--- src/rtl/pid_chn_scheduler.sv ---
// pid_chn_scheduler: round-robin sequencer sharing one 3p3z PID core among NUM_CHN channels,
// one request in flight at a time over a valid/ready handshake with result timeout.
module pid_chn_scheduler #(
  parameter int DATA_WIDTH = 16,
  parameter int NUM_CHN = 4,
  parameter int TIMEOUT_CYC = 255,
  localparam int CHN_WIDTH = (NUM_CHN > 1) ? $clog2(NUM_CHN) : 1
) (
  input  logic                          clk,
  input  logic                          rst,
  input  logic [NUM_CHN-1:0]            rpm_valid_i,
  input  logic [NUM_CHN*DATA_WIDTH-1:0] rpm_data_i,
  input  logic                          ref_we_i,
  input  logic [CHN_WIDTH-1:0]          ref_chn_i,
  input  logic [DATA_WIDTH-1:0]         ref_data_i,
  input  logic                          clr_flags_i,
  output logic                          data_valid_o,
  output logic [CHN_WIDTH-1:0]          data_chn_o,
  output logic [DATA_WIDTH-1:0]         data_fdb_o,
  output logic [DATA_WIDTH-1:0]         data_ref_o,
  input  logic                          tready_i,
  input  logic                          u_valid_i,
  input  logic [CHN_WIDTH-1:0]          u_chn_i,
  output logic                          busy_o,
  output logic                          done_o,
  output logic [NUM_CHN-1:0]            overrun_o,
  output logic                          timeout_o
);
  localparam int TW = $clog2(TIMEOUT_CYC + 1);
  typedef enum logic [1:0] {IDLE, ISSUE, WAIT_U} state_t;
  state_t state;
  logic [NUM_CHN-1:0] pend, take_vec;
  logic [DATA_WIDTH-1:0] sample [NUM_CHN];
  logic [DATA_WIDTH-1:0] ref_r [NUM_CHN];
  logic [CHN_WIDTH-1:0] last_grant, gnt;
  logic [TW-1:0] cnt;
  logic any, take, hit, expire;
  // descending scan so the last hit written is the first pending channel after last_grant
  always_comb begin
    gnt = '0;
    any = 1'b0;
    for (int i = NUM_CHN; i >= 1; i--)
      if (pend[(int'(last_grant) + i) % NUM_CHN]) begin
        gnt = CHN_WIDTH'((int'(last_grant) + i) % NUM_CHN);
        any = 1'b1;
      end
  end
  assign take = (state == IDLE) && any;
  assign take_vec = take ? (NUM_CHN'(1) << gnt) : '0;
  assign hit = (state == WAIT_U) && u_valid_i && (u_chn_i == data_chn_o);
  assign expire = (state == WAIT_U) && !hit && (cnt == TW'(1));
  assign busy_o = (state != IDLE);
  always_ff @(posedge clk or posedge rst)
    if (rst) begin
      state <= IDLE;
      pend <= '0;
      last_grant <= CHN_WIDTH'(NUM_CHN - 1);
      cnt <= '0;
      data_valid_o <= 1'b0;
      data_chn_o <= '0;
      data_fdb_o <= '0;
      data_ref_o <= '0;
      done_o <= 1'b0;
      overrun_o <= '0;
      timeout_o <= 1'b0;
      for (int k = 0; k < NUM_CHN; k++) begin
        sample[k] <= '0;
        ref_r[k] <= '0;
      end
    end else begin
      // a fresh sample on the granted channel re-arms pend without counting as overrun
      pend <= (pend & ~take_vec) | rpm_valid_i;
      overrun_o <= (clr_flags_i ? '0 : overrun_o) | (rpm_valid_i & pend & ~take_vec);
      timeout_o <= (timeout_o & ~clr_flags_i) | expire;
      done_o <= hit;
      for (int k = 0; k < NUM_CHN; k++) begin
        if (rpm_valid_i[k]) sample[k] <= rpm_data_i[k*DATA_WIDTH +: DATA_WIDTH];
        if (ref_we_i && ref_chn_i == CHN_WIDTH'(k)) ref_r[k] <= ref_data_i;
      end
      case (state)
        IDLE: if (any) begin
          data_chn_o <= gnt;
          data_fdb_o <= sample[gnt];
          data_ref_o <= ref_r[gnt];
          last_grant <= gnt;
          data_valid_o <= 1'b1;
          state <= ISSUE;
        end
        ISSUE: if (tready_i) begin
          data_valid_o <= 1'b0;
          cnt <= TW'(TIMEOUT_CYC);
          state <= WAIT_U;
        end
        WAIT_U: begin
          cnt <= cnt - 1'b1;
          if (hit || expire) state <= IDLE;
        end
        default: state <= IDLE;
      endcase
    end
endmodule

--- config.mk ---
export PLATFORM = ihp-sg13g2
export DESIGN_NAME = pid_chn_scheduler
export DESIGN_NICKNAME = d
export VERILOG_FILES = /design/src/rtl/pid_chn_scheduler.sv
export SDC_FILE = /design/constraint.sdc
export NUM_CORES = 1
export LEC_CHECK = 0
export ABC_CLOCK_PERIOD_IN_PS = 4600
export BUFFER_PORTS_ARGS = -buffer_cell sg13g2_buf_2
export CORE_AREA = 18 18 259 262
export CTS_BUF_LIST = sg13g2_buf_8
export CTS_CLUSTER_DIAMETER = 50
export DETAILED_ROUTE_END_ITERATION = 10
export DIE_AREA = 0 0 277 280
export GPL_ROUTABILITY_DRIVEN = 0
export HOLD_SLACK_MARGIN = 0.02
export PLACE_DENSITY = 0.52
export SYNTH_ARGS = -nofsm -noshare
export SYNTH_HDL_FRONTEND = slang
export SYNTH_SLANG_ARGS = --single-unit
--- constraint.sdc ---
create_clock -name clk -period 4.6 [get_ports clk]
set_input_delay 0.69 -clock clk [delete_from_list [all_inputs] [get_ports clk]]
set_output_delay 0.69 -clock clk [all_outputs]
set_load 0.05 [all_outputs]
* Word level (Yosys, flattened, before mapping)
Cells that the tools add are included.
** Cells by class
- Bitwise operators :: 14
- Reduce and logical (&&, ||, !) cells :: 24
- Shift-type cells :: 1
- Add/subtract/negate cells :: 5
- Order comparisons :: 5
- Multiplexer cells :: 37
- Equal/unequal tests :: 10
** Operators by type and width (number)
- binary-select mux 16 bit (select 2 bit) :: 2
- two-way mux 16 bit :: 4
- < comparator 3 x 4 -> 1 bit, second input constant :: 4
- case mux 8 bit (2 select lines) :: 1
- two-way mux 1 bit :: 14
- two-way mux 2 bit :: 7
- bitwise AND 4 bit :: 3
- logical AND 1 bit :: 9
- binary-select mux 1 bit (select 2 bit) :: 4
- == test 8 x 1 -> 1 bit, second input constant :: 1
- two-way mux 4 bit :: 2
- two-way mux 8 bit :: 1
- bitwise OR 4 bit :: 2
- OR reduction 2 bit :: 4
- subtractor 8 x 1 -> 8 bit, second input constant :: 1
- == test 2 bit, second input constant :: 3
- case mux 2 bit (3 select lines) :: 1
- AND reduction 3 bit :: 2
- nonzero test 2 bit :: 3
- adder 2 x 1 -> 2 bit, second input constant :: 2
- adder 2 bit, second input constant :: 2
- bitwise AND 1 bit, first input constant :: 4
- == test 2 x 1 -> 1 bit, second input constant :: 2
- logical NOT 2 bit :: 2
- 14 further kinds :: 16
** Word-level totals
- Word-level logic and storage cells :: 115
- Flip-flop bits (word level) :: 185

* Depth between registers and ports, before layout
Gate-level depths: netlist (run 1).
- Depth after elaboration :: 15
- Depth in mapped cells :: 9

* Worst setup path after synthesis (run 1)
No wires, ideal clock.
- Kind :: input -> register
- From :: input ref_we_i
- To :: register ref_r[32] in the netlist's numbering
- Arrival :: 1328 ps
- Path buffers :: 2
- Path slack :: 3150 ps
- Stages :: 5
- Library setup time :: 122 ps
- Cell sequence :: inv_1 nor3_1 buf_1 buf_2 mux2_1
** On the way
- Cells in the longest elaborated chain, start to end :: 1
** RTL lines
- start, declared :: line 13 : input logic ref_we_i,
- logical AND 1 bit :: line 78 : if (ref_we_i && ref_chn_i == CHN_WIDTH'(k)) ref_r[k] <= ref_data_i;
- end signal, assigned by index :: line 78
- end, declared :: line 34 : logic [DATA_WIDTH-1:0] ref_r [NUM_CHN];
Every way passes these cells.
A chain may end at the register's enable or synchronous reset.

* Worst setup path in the final report (run 1)
- From :: register pend[3]
- To :: register data_fdb_o[12]
** On the way
- Cells in the longest elaborated chain, start to end :: 11
- Elaborated cells on any way between the ends :: 25
- Classes of those cells :: 23 x mux; 1 x bitwise; 1 x reduce/logical
** RTL lines
- start, declared :: line 32 : logic [NUM_CHN-1:0] pend, take_vec;
- start signal, assigned :: line 72 : pend <= (pend & ~take_vec) | rpm_valid_i;
- binary-select mux 1 bit (select 2 bit) :: line 43 : if (pend[(int'(last_grant) + i) % NUM_CHN]) begin
- two-way mux 1 bit (implied by the code) (2 in series) :: line 43
- two-way mux 2 bit (4 in series) :: line 43
- NOT 2 -> 3 bit (implied by the code) :: line 83 : data_fdb_o <= sample[gnt];
- binary-select mux 16 bit (select 2 bit) :: line 83
- two-way mux 16 bit (implied by the code) (2 in series) :: line 83
- end signal, assigned :: line 83
- end, declared :: line 19 : output logic [DATA_WIDTH-1:0] data_fdb_o,
Parallel ways exist; a longest one is shown, timed or not. The select of a mux whose other input is x is not followed.

==> impl_metrics.env, run 1 <==
export IMPL_insertion_delay_ns=0.31
export IMPL_cts_resized_gates=0
export IMPL_dpl_worst_slack_ns=2.441
export IMPL_drc=0
export IMPL_antenna_found_initial=0
export IMPL_area_growth_pct=11.36
export IMPL_synth_comb_area_leader="simple AND/OR/NAND/NOR gates"
export IMPL_hold_worst_slack_ns=0.2892
export IMPL_ir_worst_vdd_v=0.005488
export IMPL_antenna_left=0
export IMPL_start_kind="flop"
export IMPL_dr_pass1_iters=6
export IMPL_core_rowCount=64
export IMPL_diodes=0
export IMPL_multi_input_area_mm2=0.006906
export IMPL_reg2reg_depth=7
export IMPL_syn_instance_count=820
export IMPL_critPathCaptureType="flop"
export IMPL_internal_power_mw=4.255
export IMPL_power_frac_clock_pct=20.6
export IMPL_rsz0062_at_grt="no"
export IMPL_synth_simple_gate_area_share_pct=15.22
export IMPL_finalCritPeriodShare_pct=47.52
export IMPL_status="complete, but fails checks"
export IMPL_clock_skew_ns=0.006936
export IMPL_cp_startpoint="pend[3]$_DFF_PP0_"
export IMPL_synth_area_per_cell_um2=21.05
export IMPL_cts_tree="built"
export IMPL_tns_ns=0
export IMPL_clkTransAtPathRegs_ns=0.03
export IMPL_well_tap_count=0
export IMPL_htreeDepth=5
export IMPL_power_mw=6.131
export IMPL_cts_setup_buffers=0
export IMPL_port_buffers=135
export IMPL_hold_violations=0
export IMPL_crit_end="data_fdb_o[12]$_DFFE_PP0P_"
export IMPL_cts_sinks=185
export IMPL_synth_mux_area_share_pct=13.78
export IMPL_grt_pass1_vias=7461
export IMPL_ys_types=35
export IMPL_synth_nets=914
export IMPL_r2r_end="data_fdb_o[12]$_DFFE_PP0P_"
export IMPL_via_per_inst=6.403
export IMPL_switching_share_pct=30.55
export IMPL_final_cell_mix="185 x dfrbpq_1, 135 x buf_2, 130 x mux2_1, 104 x buf_1, 52 x and2_1"
export IMPL_worstPathArrival_ns=2.36
export IMPL_drv_fanout=1
export IMPL_ys_warn_count=1
export IMPL_ios=136
export IMPL_synthFlopType="dfrbpq_1"
export IMPL_wl_mm=38.37
export IMPL_fmax_mhz=457.5
export IMPL_p_comb_share_pct=33.7
export IMPL_nets=1134
export IMPL_cts_buffers_inserted=49
export IMPL_start_util_pct=29.67
export IMPL_synth_compound_area_share_pct=10.66
export IMPL_fin_crit_ns=2.186
export IMPL_r2r_slack_ns=2.41
export IMPL_dr_wl_metal4_um=390
export IMPL_drive_above_1_share_pct=22.58
export IMPL_worstMarginPinSlew_ns=0.6971
export IMPL_metal2_length_mm=19.32
export IMPL_syn_cell_area_mm2=0.01726
export IMPL_pwr_share_seq_pct=45.7
export IMPL_maxCapViolCount=0
export IMPL_r2r_start="pend[3]$_DFF_PP0_"
export IMPL_wl_per_cell_um=36.71
export IMPL_n_fill_cell=3778
export IMPL_hold_buffers=0
export IMPL_dp_hpwl_mm=29.53
export IMPL_seq_area_mm2=0.009063
export IMPL_num_vias=6691
export IMPL_grt_ovfl_total=0
export IMPL_synth_xor_area_share_pct=0.3364
export IMPL_violations="max-fanout violations"
export IMPL_p_switching_mw=1.873
export IMPL_final_util_pct=33.04
export IMPL_coreArea_mm2=0.05818
export IMPL_maxSlewHeadroom_pct=72.20
export IMPL_cts_buffer_depth=3
export IMPL_drv_slew=0
export IMPL_worstPathRequired_ns=4.77
export IMPL_p_leak_nw=2547
export IMPL_seq_area_frac_synth_pct=52.51
export IMPL_die_area_mm2=0.07756
export IMPL_die_width_um=277
export IMPL_crit_fanout=8
export IMPL_timing_final_ws_setup_ns=2.414
export IMPL_grt_pass1_wl_mm=56.55
export IMPL_grt_util_all_layers_pct=6.522
export IMPL_setup_viol_count_final=0
export IMPL_ys_ff_latch=185
export IMPL_hp_class="flop to flop"
export IMPL_power_density_mw_per_mm2=318.9
export IMPL_die_h_um=280
export IMPL_layout_commonest_cell="dfrbpq_1"
export IMPL_worstSetupPathType="flop to flop"
export IMPL_drtIter0Drc=257
export IMPL_cts_root_buf="buf_8"
export IMPL_grt_max_degree=17
export IMPL_wl_metal3_mm=18.65
state kept, by name (all words and copies together), names as in the netlist:
name / flops
data_chn_o: 2
timeout_o: 1
overrun_o: 4
state: 2
data_fdb_o: 16
ref_r: 64
sample: 64
data_valid_o: 1
cnt: 8
pend: 4
last_grant: 2
data_ref_o: 16
done_o: 1
kinds of logic after synthesis:
logic type / Yosys count
AOI/OAI and AO/OA: 161
xor gates and xnor gates: 4
DFF: 185
and+or+nand+nor: 255
muxes: 131
buffers and inverters: 84
how the worst min path moves through the flow:
stage / cells past startpoint / start / to
after global routing: 1 / cnt[7]$_DFFE_PP0P_ / cnt[7]$_DFFE_PP0P_
after detailed placement: 2 / timeout_o$_DFF_PP0_ / timeout_o$_DFF_PP0_
final: 1 / cnt[7]$_DFFE_PP0P_ / cnt[7]$_DFFE_PP0P_
after floorplan: 1 / cnt[7]$_DFFE_PP0P_ / cnt[7]$_DFFE_PP0P_
after CTS: 1 / cnt[7]$_DFFE_PP0P_ / cnt[7]$_DFFE_PP0P_
after global placement: 1 / cnt[7]$_DFFE_PP0P_ / cnt[7]$_DFFE_PP0P_
cell usage after synthesis (12+ instances only):
master	n	area, um2
a21o_1	36	457.2
and3_1	48	609.6
nor2_2	12	130.6
a22oi_1	33	358.0
o21ai_1	50	453.6
nand2_1	12	87.09
mux2_1	130	2359
buf_1	22	159.7
nand2b_2	28	406.4
a221oi_1	34	493.5
inv_1	12	65.32
and2_1	52	471.7
nor2_1	27	196.0
buf_8	21	495.3
dfrbpq_1	185	9063
nand2b_1	44	399.2
buf_2	15	136.1
critical path: stages, from the launching register on:
cell,delay [ns]
dfrbpq_1,0.24
buf_1,0.17
inv_1,0.08
a221oi_1,0.58
buf_1,0.44
buf_1,0.36
nand2b_2,0.09
o21ai_1,0.11
metal layers:
layer   share of wire [%]  track usage (%)  vias to the layer above
Metal4                1.0          0.02261                        2
Metal1                  -                -                     3506
Metal3                 49            11.55                       47
Metal5             0.0078                0                        -
Metal2                 50            14.83                     3136
metrics by stage:
stage	area, um2	cells
floorplan	17260	820
global placement	18030	989
detailed placement	18030	989
CTS	19220	1045
global route	19220	1045
finish	19220	1045
power by group through the flow:
stage / Clock (mW) / Combinational (mW) / Sequential, mW
3_5_place_dp: 0 / 2.07 / 2.82
6_report: 1.26 / 2.07 / 2.80
5_1_grt: 1.35 / 2.26 / 2.83
3_3_place_gp: 0 / 2.06 / 2.82
2_1_floorplan: 0 / 1.62 / 3.04
4_1_cts: 1.28 / 2.08 / 2.80
layout make-up:
class / count / share of cell area (%)
repair buffers: 239 / 10.30
flip-flops and latches: 185 / 47.15
multi-input cells: 551 / 35.93
clock buffers: 49 / 6.013
clock inverters: 7 / 0.1982
inverters: 14 / 0.4153
Power figures use the tool's default switching activity.
==> inputs of run 2 (changes only) <==
--- a/config.mk
+++ b/config.mk
@@ -5,7 +5,7 @@
 export SDC_FILE = /design/constraint.sdc
 export NUM_CORES = 1
 export LEC_CHECK = 0
-export ABC_CLOCK_PERIOD_IN_PS = 4600
+export ABC_CLOCK_PERIOD_IN_PS = 2150
 export BUFFER_PORTS_ARGS = -buffer_cell sg13g2_buf_2
 export CORE_AREA = 18 18 259 262
 export CTS_BUF_LIST = sg13g2_buf_8
==> constraint.sdc (replaced) <==
create_clock -name clk -period 2.15 [get_ports clk]
set_input_delay 0.3225 -clock clk [delete_from_list [all_inputs] [get_ports clk]]
set_output_delay 0.3225 -clock clk [all_outputs]
set_load 0.05 [all_outputs]
==> run 2 against run 1 <==
Net effect: the flow still finishes with violations (max-fanout violations); cell area up 1.1%; clock-buffer cell count did not move; non-clock buffer count rose by 21; critical path type unchanged; largest cell class unchanged.
==> impl_metrics.env, run 2 (synthesis results as in run 1) <==
export IMPL_p_leak_nw=2536
export IMPL_diodes=0
export IMPL_port_buffers=135
export IMPL_dp_cells=1010
export IMPL_crit_chain="buf_1 > o21ai_1 > buf_2 > buf_1 > a221oi_1 > a21o_1 > o21ai_1"
export IMPL_drive_above_1_share_pct=23.45
export IMPL_cts_buffer_depth=3
export IMPL_dp_hpwl_mm=30.23
export IMPL_clkTransAtPathRegs_ns=0.03
export IMPL_grt_max_degree=17
export IMPL_insertion_delay_ns=0.31
export IMPL_dpl_worst_slack_ns=0.5251
export IMPL_start_util_pct=29.67
export IMPL_die_width_um=277
export IMPL_htreeDepth=5
export IMPL_final_cell_mix="185 x dfrbpq_1, 145 x buf_2, 130 x mux2_1, 112 x buf_1, 52 x and2_1"
export IMPL_worstMarginPinSlew_ns=0.6032
export IMPL_critPathCaptureType="flop"
export IMPL_wl_per_cell_um=36.29
export IMPL_die_area_mm2=0.07756
export IMPL_violations="max-fanout violations"
export IMPL_setup_viol_count_final=0
export IMPL_cts_root_buf="buf_8"
export IMPL_area_growth_pct=12.54
export IMPL_cts_setup_buffers=0
export IMPL_fin_crit_ns=1.636
export IMPL_tns_ns=0
export IMPL_start_kind="flop"
export IMPL_drc=0
export IMPL_core_rowCount=64
export IMPL_wl_mm=38.68
export IMPL_grt_pass1_wl_mm=57.07
export IMPL_cts_sinks=185
export IMPL_fin_cells=1066
export IMPL_via_per_inst=6.369
export IMPL_dr_pass1_iters=4
export IMPL_grt_util_all_layers_pct=6.602
export IMPL_ir_worst_vdd_v=0.008092
export IMPL_coreArea_mm2=0.05818
export IMPL_nets=1155
export IMPL_r2r_slack_ns=0.51
export IMPL_cp_startpoint="pend[3]$_DFF_PP0_"
export IMPL_hold_buffers=0
export IMPL_antenna_found_initial=0
export IMPL_timing_final_ws_setup_ns=0.5143
export IMPL_rsz0062_at_grt="no"
export IMPL_reg2reg_depth=7
export IMPL_drv_slew=0
export IMPL_power_density_mw_per_mm2=677.8
export IMPL_r2r_end="data_fdb_o[11]$_DFFE_PP0P_"
export IMPL_power_mw=13.17
export IMPL_well_tap_count=0
export IMPL_hp_class="input port to flop"
export IMPL_hold_violations=0
export IMPL_die_h_um=280
export IMPL_critPathSlowestCell="o21ai_1"
export IMPL_maxCapViolCount=0
export IMPL_r2r_start="pend[3]$_DFF_PP0_"
export IMPL_worstSetupPathType="flop to flop"
export IMPL_cts_resized_gates=0
export IMPL_layout_commonest_cell="dfrbpq_1"
export IMPL_cts_tree="built"
export IMPL_path_buf_inv=3
export IMPL_fmax_mhz=611.4
export IMPL_num_vias=6789
export IMPL_cp_top_family="compound AO/OA/AOI/OAI gates"
export IMPL_crit_fanout=8
export IMPL_drv_fanout=1
export IMPL_status="complete, but fails checks"
export IMPL_cp_num_cells=7
export IMPL_crit_end="data_fdb_o[11]$_DFFE_PP0P_"
export IMPL_ios=136
export IMPL_grt_pass1_vias=7399
export IMPL_antenna_left=0
export IMPL_grt_ovfl_total=0
export IMPL_reg_top3="ref_r (64), sample (64)"
export IMPL_min_from="clr_flags_i"
export IMPL_worstPathArrival_ns=1.81
export IMPL_maxSlewHeadroom_pct=75.94
export IMPL_drtIter0Drc=374
export IMPL_cpPeakStageDelay_ns=0.43
export IMPL_clock_skew_ns=0.007428
export IMPL_finalCritPeriodShare_pct=76.08
export IMPL_cts_buffers_inserted=49
export IMPL_worstPathRequired_ns=2.32
-- run 2: cell count changes in the layout (fill, tap and decap cells not counted), sizes merged --
cell | before | now
buf | 288 | 309
-- run 2: per-stage QoR --
step | util (%) | hold WS (ns) | cell area [um2]
after global placement | 31.34 | 0.2783 | 18230
after floorplan | - | 0.2623 | 17260
final | 33.39 | 0.1955 | 19430
after CTS | 33.39 | 0.1691 | 19430
after detailed placement | 31.34 | 0.2833 | 18230
after global routing | 33.39 | 0.1623 | 19430
-- run 2: routing by layer --
metal	global-route usage, %	up-vias	routed length [um]
Metal1	-	3548	-
Metal4	0	2	677
Metal2	15.38	3130	19580
Metal3	11.42	109	18400
Metal5	0	-	18
-- run 2: layout make-up --
cell class / instances / area [um2]
Inverter: 14 / 81.65
Fill cell: 3758 / 38750
Multi-Input combinational cell: 551 / 6906
Clock buffer: 49 / 1156
Sequential cell: 185 / 9063
Timing Repair Buffer: 260 / 2181
Clock inverter: 7 / 38.10
-- run 2: worst min-delay path by stage --
stage	depth (start not counted)	endpoint
finish	2	overrun_o[0]$_DFF_PP0_
global route	2	sample[54]$_DFFE_PP0P_
CTS	2	sample[45]$_DFFE_PP0P_
detailed placement	1	cnt[7]$_DFFE_PP0P_
global placement	1	cnt[4]$_DFFE_PP0P_
floorplan	1	cnt[7]$_DFFE_PP0P_
-- run 2: power by group --
part	total [mW]	switching, mW	internal, mW
Sequential	6.01	0.382	5.63
Combinational	4.45	2.59	1.85
Clock	2.71	1.03	1.68
Total	13.2	4.00	9.16
==> inputs of run 3 (changes only) <==
--- a/config.mk
+++ b/config.mk
@@ -5,7 +5,7 @@
 export SDC_FILE = /design/constraint.sdc
 export NUM_CORES = 1
 export LEC_CHECK = 0
-export ABC_CLOCK_PERIOD_IN_PS = 2150
+export ABC_CLOCK_PERIOD_IN_PS = 1550
 export BUFFER_PORTS_ARGS = -buffer_cell sg13g2_buf_2
 export CORE_AREA = 18 18 259 262
 export CTS_BUF_LIST = sg13g2_buf_8
==> constraint.sdc (replaced) <==
create_clock -name clk -period 1.55 [get_ports clk]
set_input_delay 0.2325 -clock clk [delete_from_list [all_inputs] [get_ports clk]]
set_output_delay 0.2325 -clock clk [all_outputs]
set_load 0.05 [all_outputs]
==> run 3 against run 2 <==
Net effect: clock-buffer cell count is the same; the flow still finishes with violations (max-fanout violations); worst setup slack lost 0.42 ns; power grew 40%; largest cell class unchanged; largest power group unchanged; wire length grew 0.96%; die area is the same.
==> impl_metrics.env, run 3 (synthesis results as in run 1) <==
export IMPL_tns_ns=0
export IMPL_power_density_mw_per_mm2=940.9
export IMPL_drv_fanout=1
export IMPL_reg2reg_depth=7
export IMPL_drtIter0Drc=243
export IMPL_final_cell_mix="185 x dfrbpq_1, 160 x buf_2, 130 x mux2_1, 98 x buf_1, 54 x buf_8"
export IMPL_drive_above_1_share_pct=25.60
export IMPL_cts_buffer_depth=3
export IMPL_setup_viol_count_final=0
export IMPL_grt_max_degree=17
export IMPL_port_buffers=135
export IMPL_clkTransAtPathRegs_ns=0.03
export IMPL_cts_tree="built"
export IMPL_rsz0062_at_grt="no"
export IMPL_start_kind="flop"
export IMPL_ios=136
export IMPL_min_from="clr_flags_i"
export IMPL_p_leak_nw=2531
export IMPL_cts_buffers_inserted=49
export IMPL_die_area_mm2=0.07756
export IMPL_maxCapViolCount=0
export IMPL_dp_cells=1021
export IMPL_hold_violations=0
export IMPL_coreArea_mm2=0.05818
export IMPL_dpl_worst_slack_ns=-0.03706
export IMPL_antenna_left=0
export IMPL_start_util_pct=29.67
export IMPL_reg_top3="ref_r (64), sample (64)"
export IMPL_ir_worst_vdd_v=0.01597
export IMPL_via_per_inst=6.340
export IMPL_worstPathRequired_ns=1.72
export IMPL_worstPathArrival_ns=1.63
export IMPL_dr_pass1_iters=6
export IMPL_grt_pass1_vias=7553
export IMPL_hold_worst_slack_ns=0.1069
export IMPL_maxSlewHeadroom_pct=73.32
export IMPL_status="complete, but fails checks"
export IMPL_hold_buffers=0
export IMPL_diodes=0
export IMPL_die_width_um=277
export IMPL_holdPathStages=2
export IMPL_r2r_end="data_fdb_o[13]$_DFFE_PP0P_"
export IMPL_grt_ovfl_total=0
export IMPL_drv_slew=0
export IMPL_insertion_delay_ns=0.31
export IMPL_crit_fanout=8
export IMPL_layout_commonest_cell="dfrbpq_1"
export IMPL_wl_per_cell_um=36.22
export IMPL_worstSetupPathType="flop to flop"
export IMPL_cts_root_buf="buf_8"
export IMPL_critPathCaptureType="flop"
export IMPL_drc=0
export IMPL_area_growth_pct=13.90
export IMPL_hp_class="input port to flop"
export IMPL_num_vias=6834
export IMPL_nets=1167
export IMPL_antenna_found_initial=0
export IMPL_clock_skew_ns=0.004523
export IMPL_core_rowCount=64
export IMPL_wl_mm=39.05
export IMPL_well_tap_count=0
export IMPL_grt_util_all_layers_pct=6.625
export IMPL_cts_resized_gates=0
export IMPL_htreeDepth=5
export IMPL_holdPathEnd="overrun_o[0]$_DFF_PP0_"
export IMPL_die_h_um=280
export IMPL_timing_final_ws_setup_ns=0.09725
export IMPL_n_fill_cell=3734
export IMPL_violations="max-fanout violations"
export IMPL_cts_sinks=185
export IMPL_fmax_mhz=688.4
export IMPL_r2r_start="pend[3]$_DFF_PP0_"
export IMPL_grt_pass1_wl_mm=57.38
export IMPL_finalCritPeriodShare_pct=93.73
export IMPL_dp_hpwl_mm=30.18
export IMPL_worstMarginPinSlew_ns=0.6691
export IMPL_fin_crit_ns=1.453
export IMPL_fin_cells=1078
export IMPL_r2r_slack_ns=0.1
export IMPL_final_util_pct=33.79
[run 3: cell count changes in the layout (fill, tap and decap cells not counted)]
| cell | change |
|---|---|
| buf_2 | +15 |
| buf_1 | -14 |
| buf_4 | +7 |
| buf_8 | +4 |
| inv_2 | -1 |
| inv_4 | +1 |
[run 3: layer usage]
metal,vias up,wire [um],GRT usage (%)
Metal1,3570,-,-
Metal2,3166,19350,15.22
Metal3,98,18910,11.63
Metal4,0,790,0
Metal5,-,0,0
[run 3: how the worst max path moves through the flow]
| stage | startpoint | depth (start not counted) | endpoint |
|---|---|---|---|
| 6_report | pend[3]$_DFF_PP0_ | 7 | data_fdb_o[13]$_DFFE_PP0P_ |
| 5_1_grt | pend[2]$_DFF_PP0_ | 7 | data_ref_o[3]$_DFFE_PP0P_ |
| 4_1_cts | last_grant[0]$_DFFE_PP1P_ | 8 | data_ref_o[3]$_DFFE_PP0P_ |
| 3_5_place_dp | pend[1]$_DFF_PP0_ | 8 | data_fdb_o[3]$_DFFE_PP0P_ |
| 3_3_place_gp | pend[1]$_DFF_PP0_ | 7 | data_ref_o[2]$_DFFE_PP0P_ |
| 2_1_floorplan | rst | 1 | cnt[0]$_DFFE_PP0P_ |
[run 3: stage by stage]
stage | area (um2) | total power, mW
6_report | 19660 | 18.50
2_1_floorplan | 17270 | 13.74
4_1_cts | 19660 | 18.62
3_5_place_dp | 18450 | 14.83
5_1_grt | 19660 | 19.43
3_3_place_gp | 18440 | 14.77
[run 3: report_power, final]
| group | internal, mW | switching, mW |
|---|---|---|
| logic | 2.76 | 3.65 |
| registers | 7.81 | 0.506 |
| clock network | 2.33 | 1.44 |
| total | 12.9 | 5.59 |
[run 3: critical path, stage by stage (launching register included)]
cell and delay (ns):
dfrbpq_1 0.26, nor2b_2 0.16, o21ai_1 0.07, a221oi_1 0.27, buf_4 0.23, buf_4 0.17, nand2b_2 0.06, o21ai_1 0.09
[run 3: repair_timing]
action                     4_1_cts  5_1_grt
pin swaps                        0        1
setup buffers                    1        0
setup endpoints to repair        8        2
[run 3: layout make-up]
class / count / area, um2 / share of cell area [%]
clock buffers: 49 / 1156 / 5.879
clock inverters: 7 / 38.10 / 0.1938
inverters: 14 / 85.28 / 0.4338
multi-input cells: 551 / 6906 / 35.13
flip-flops and latches: 185 / 9063 / 46.10
repair buffers: 272 / 2411 / 12.27
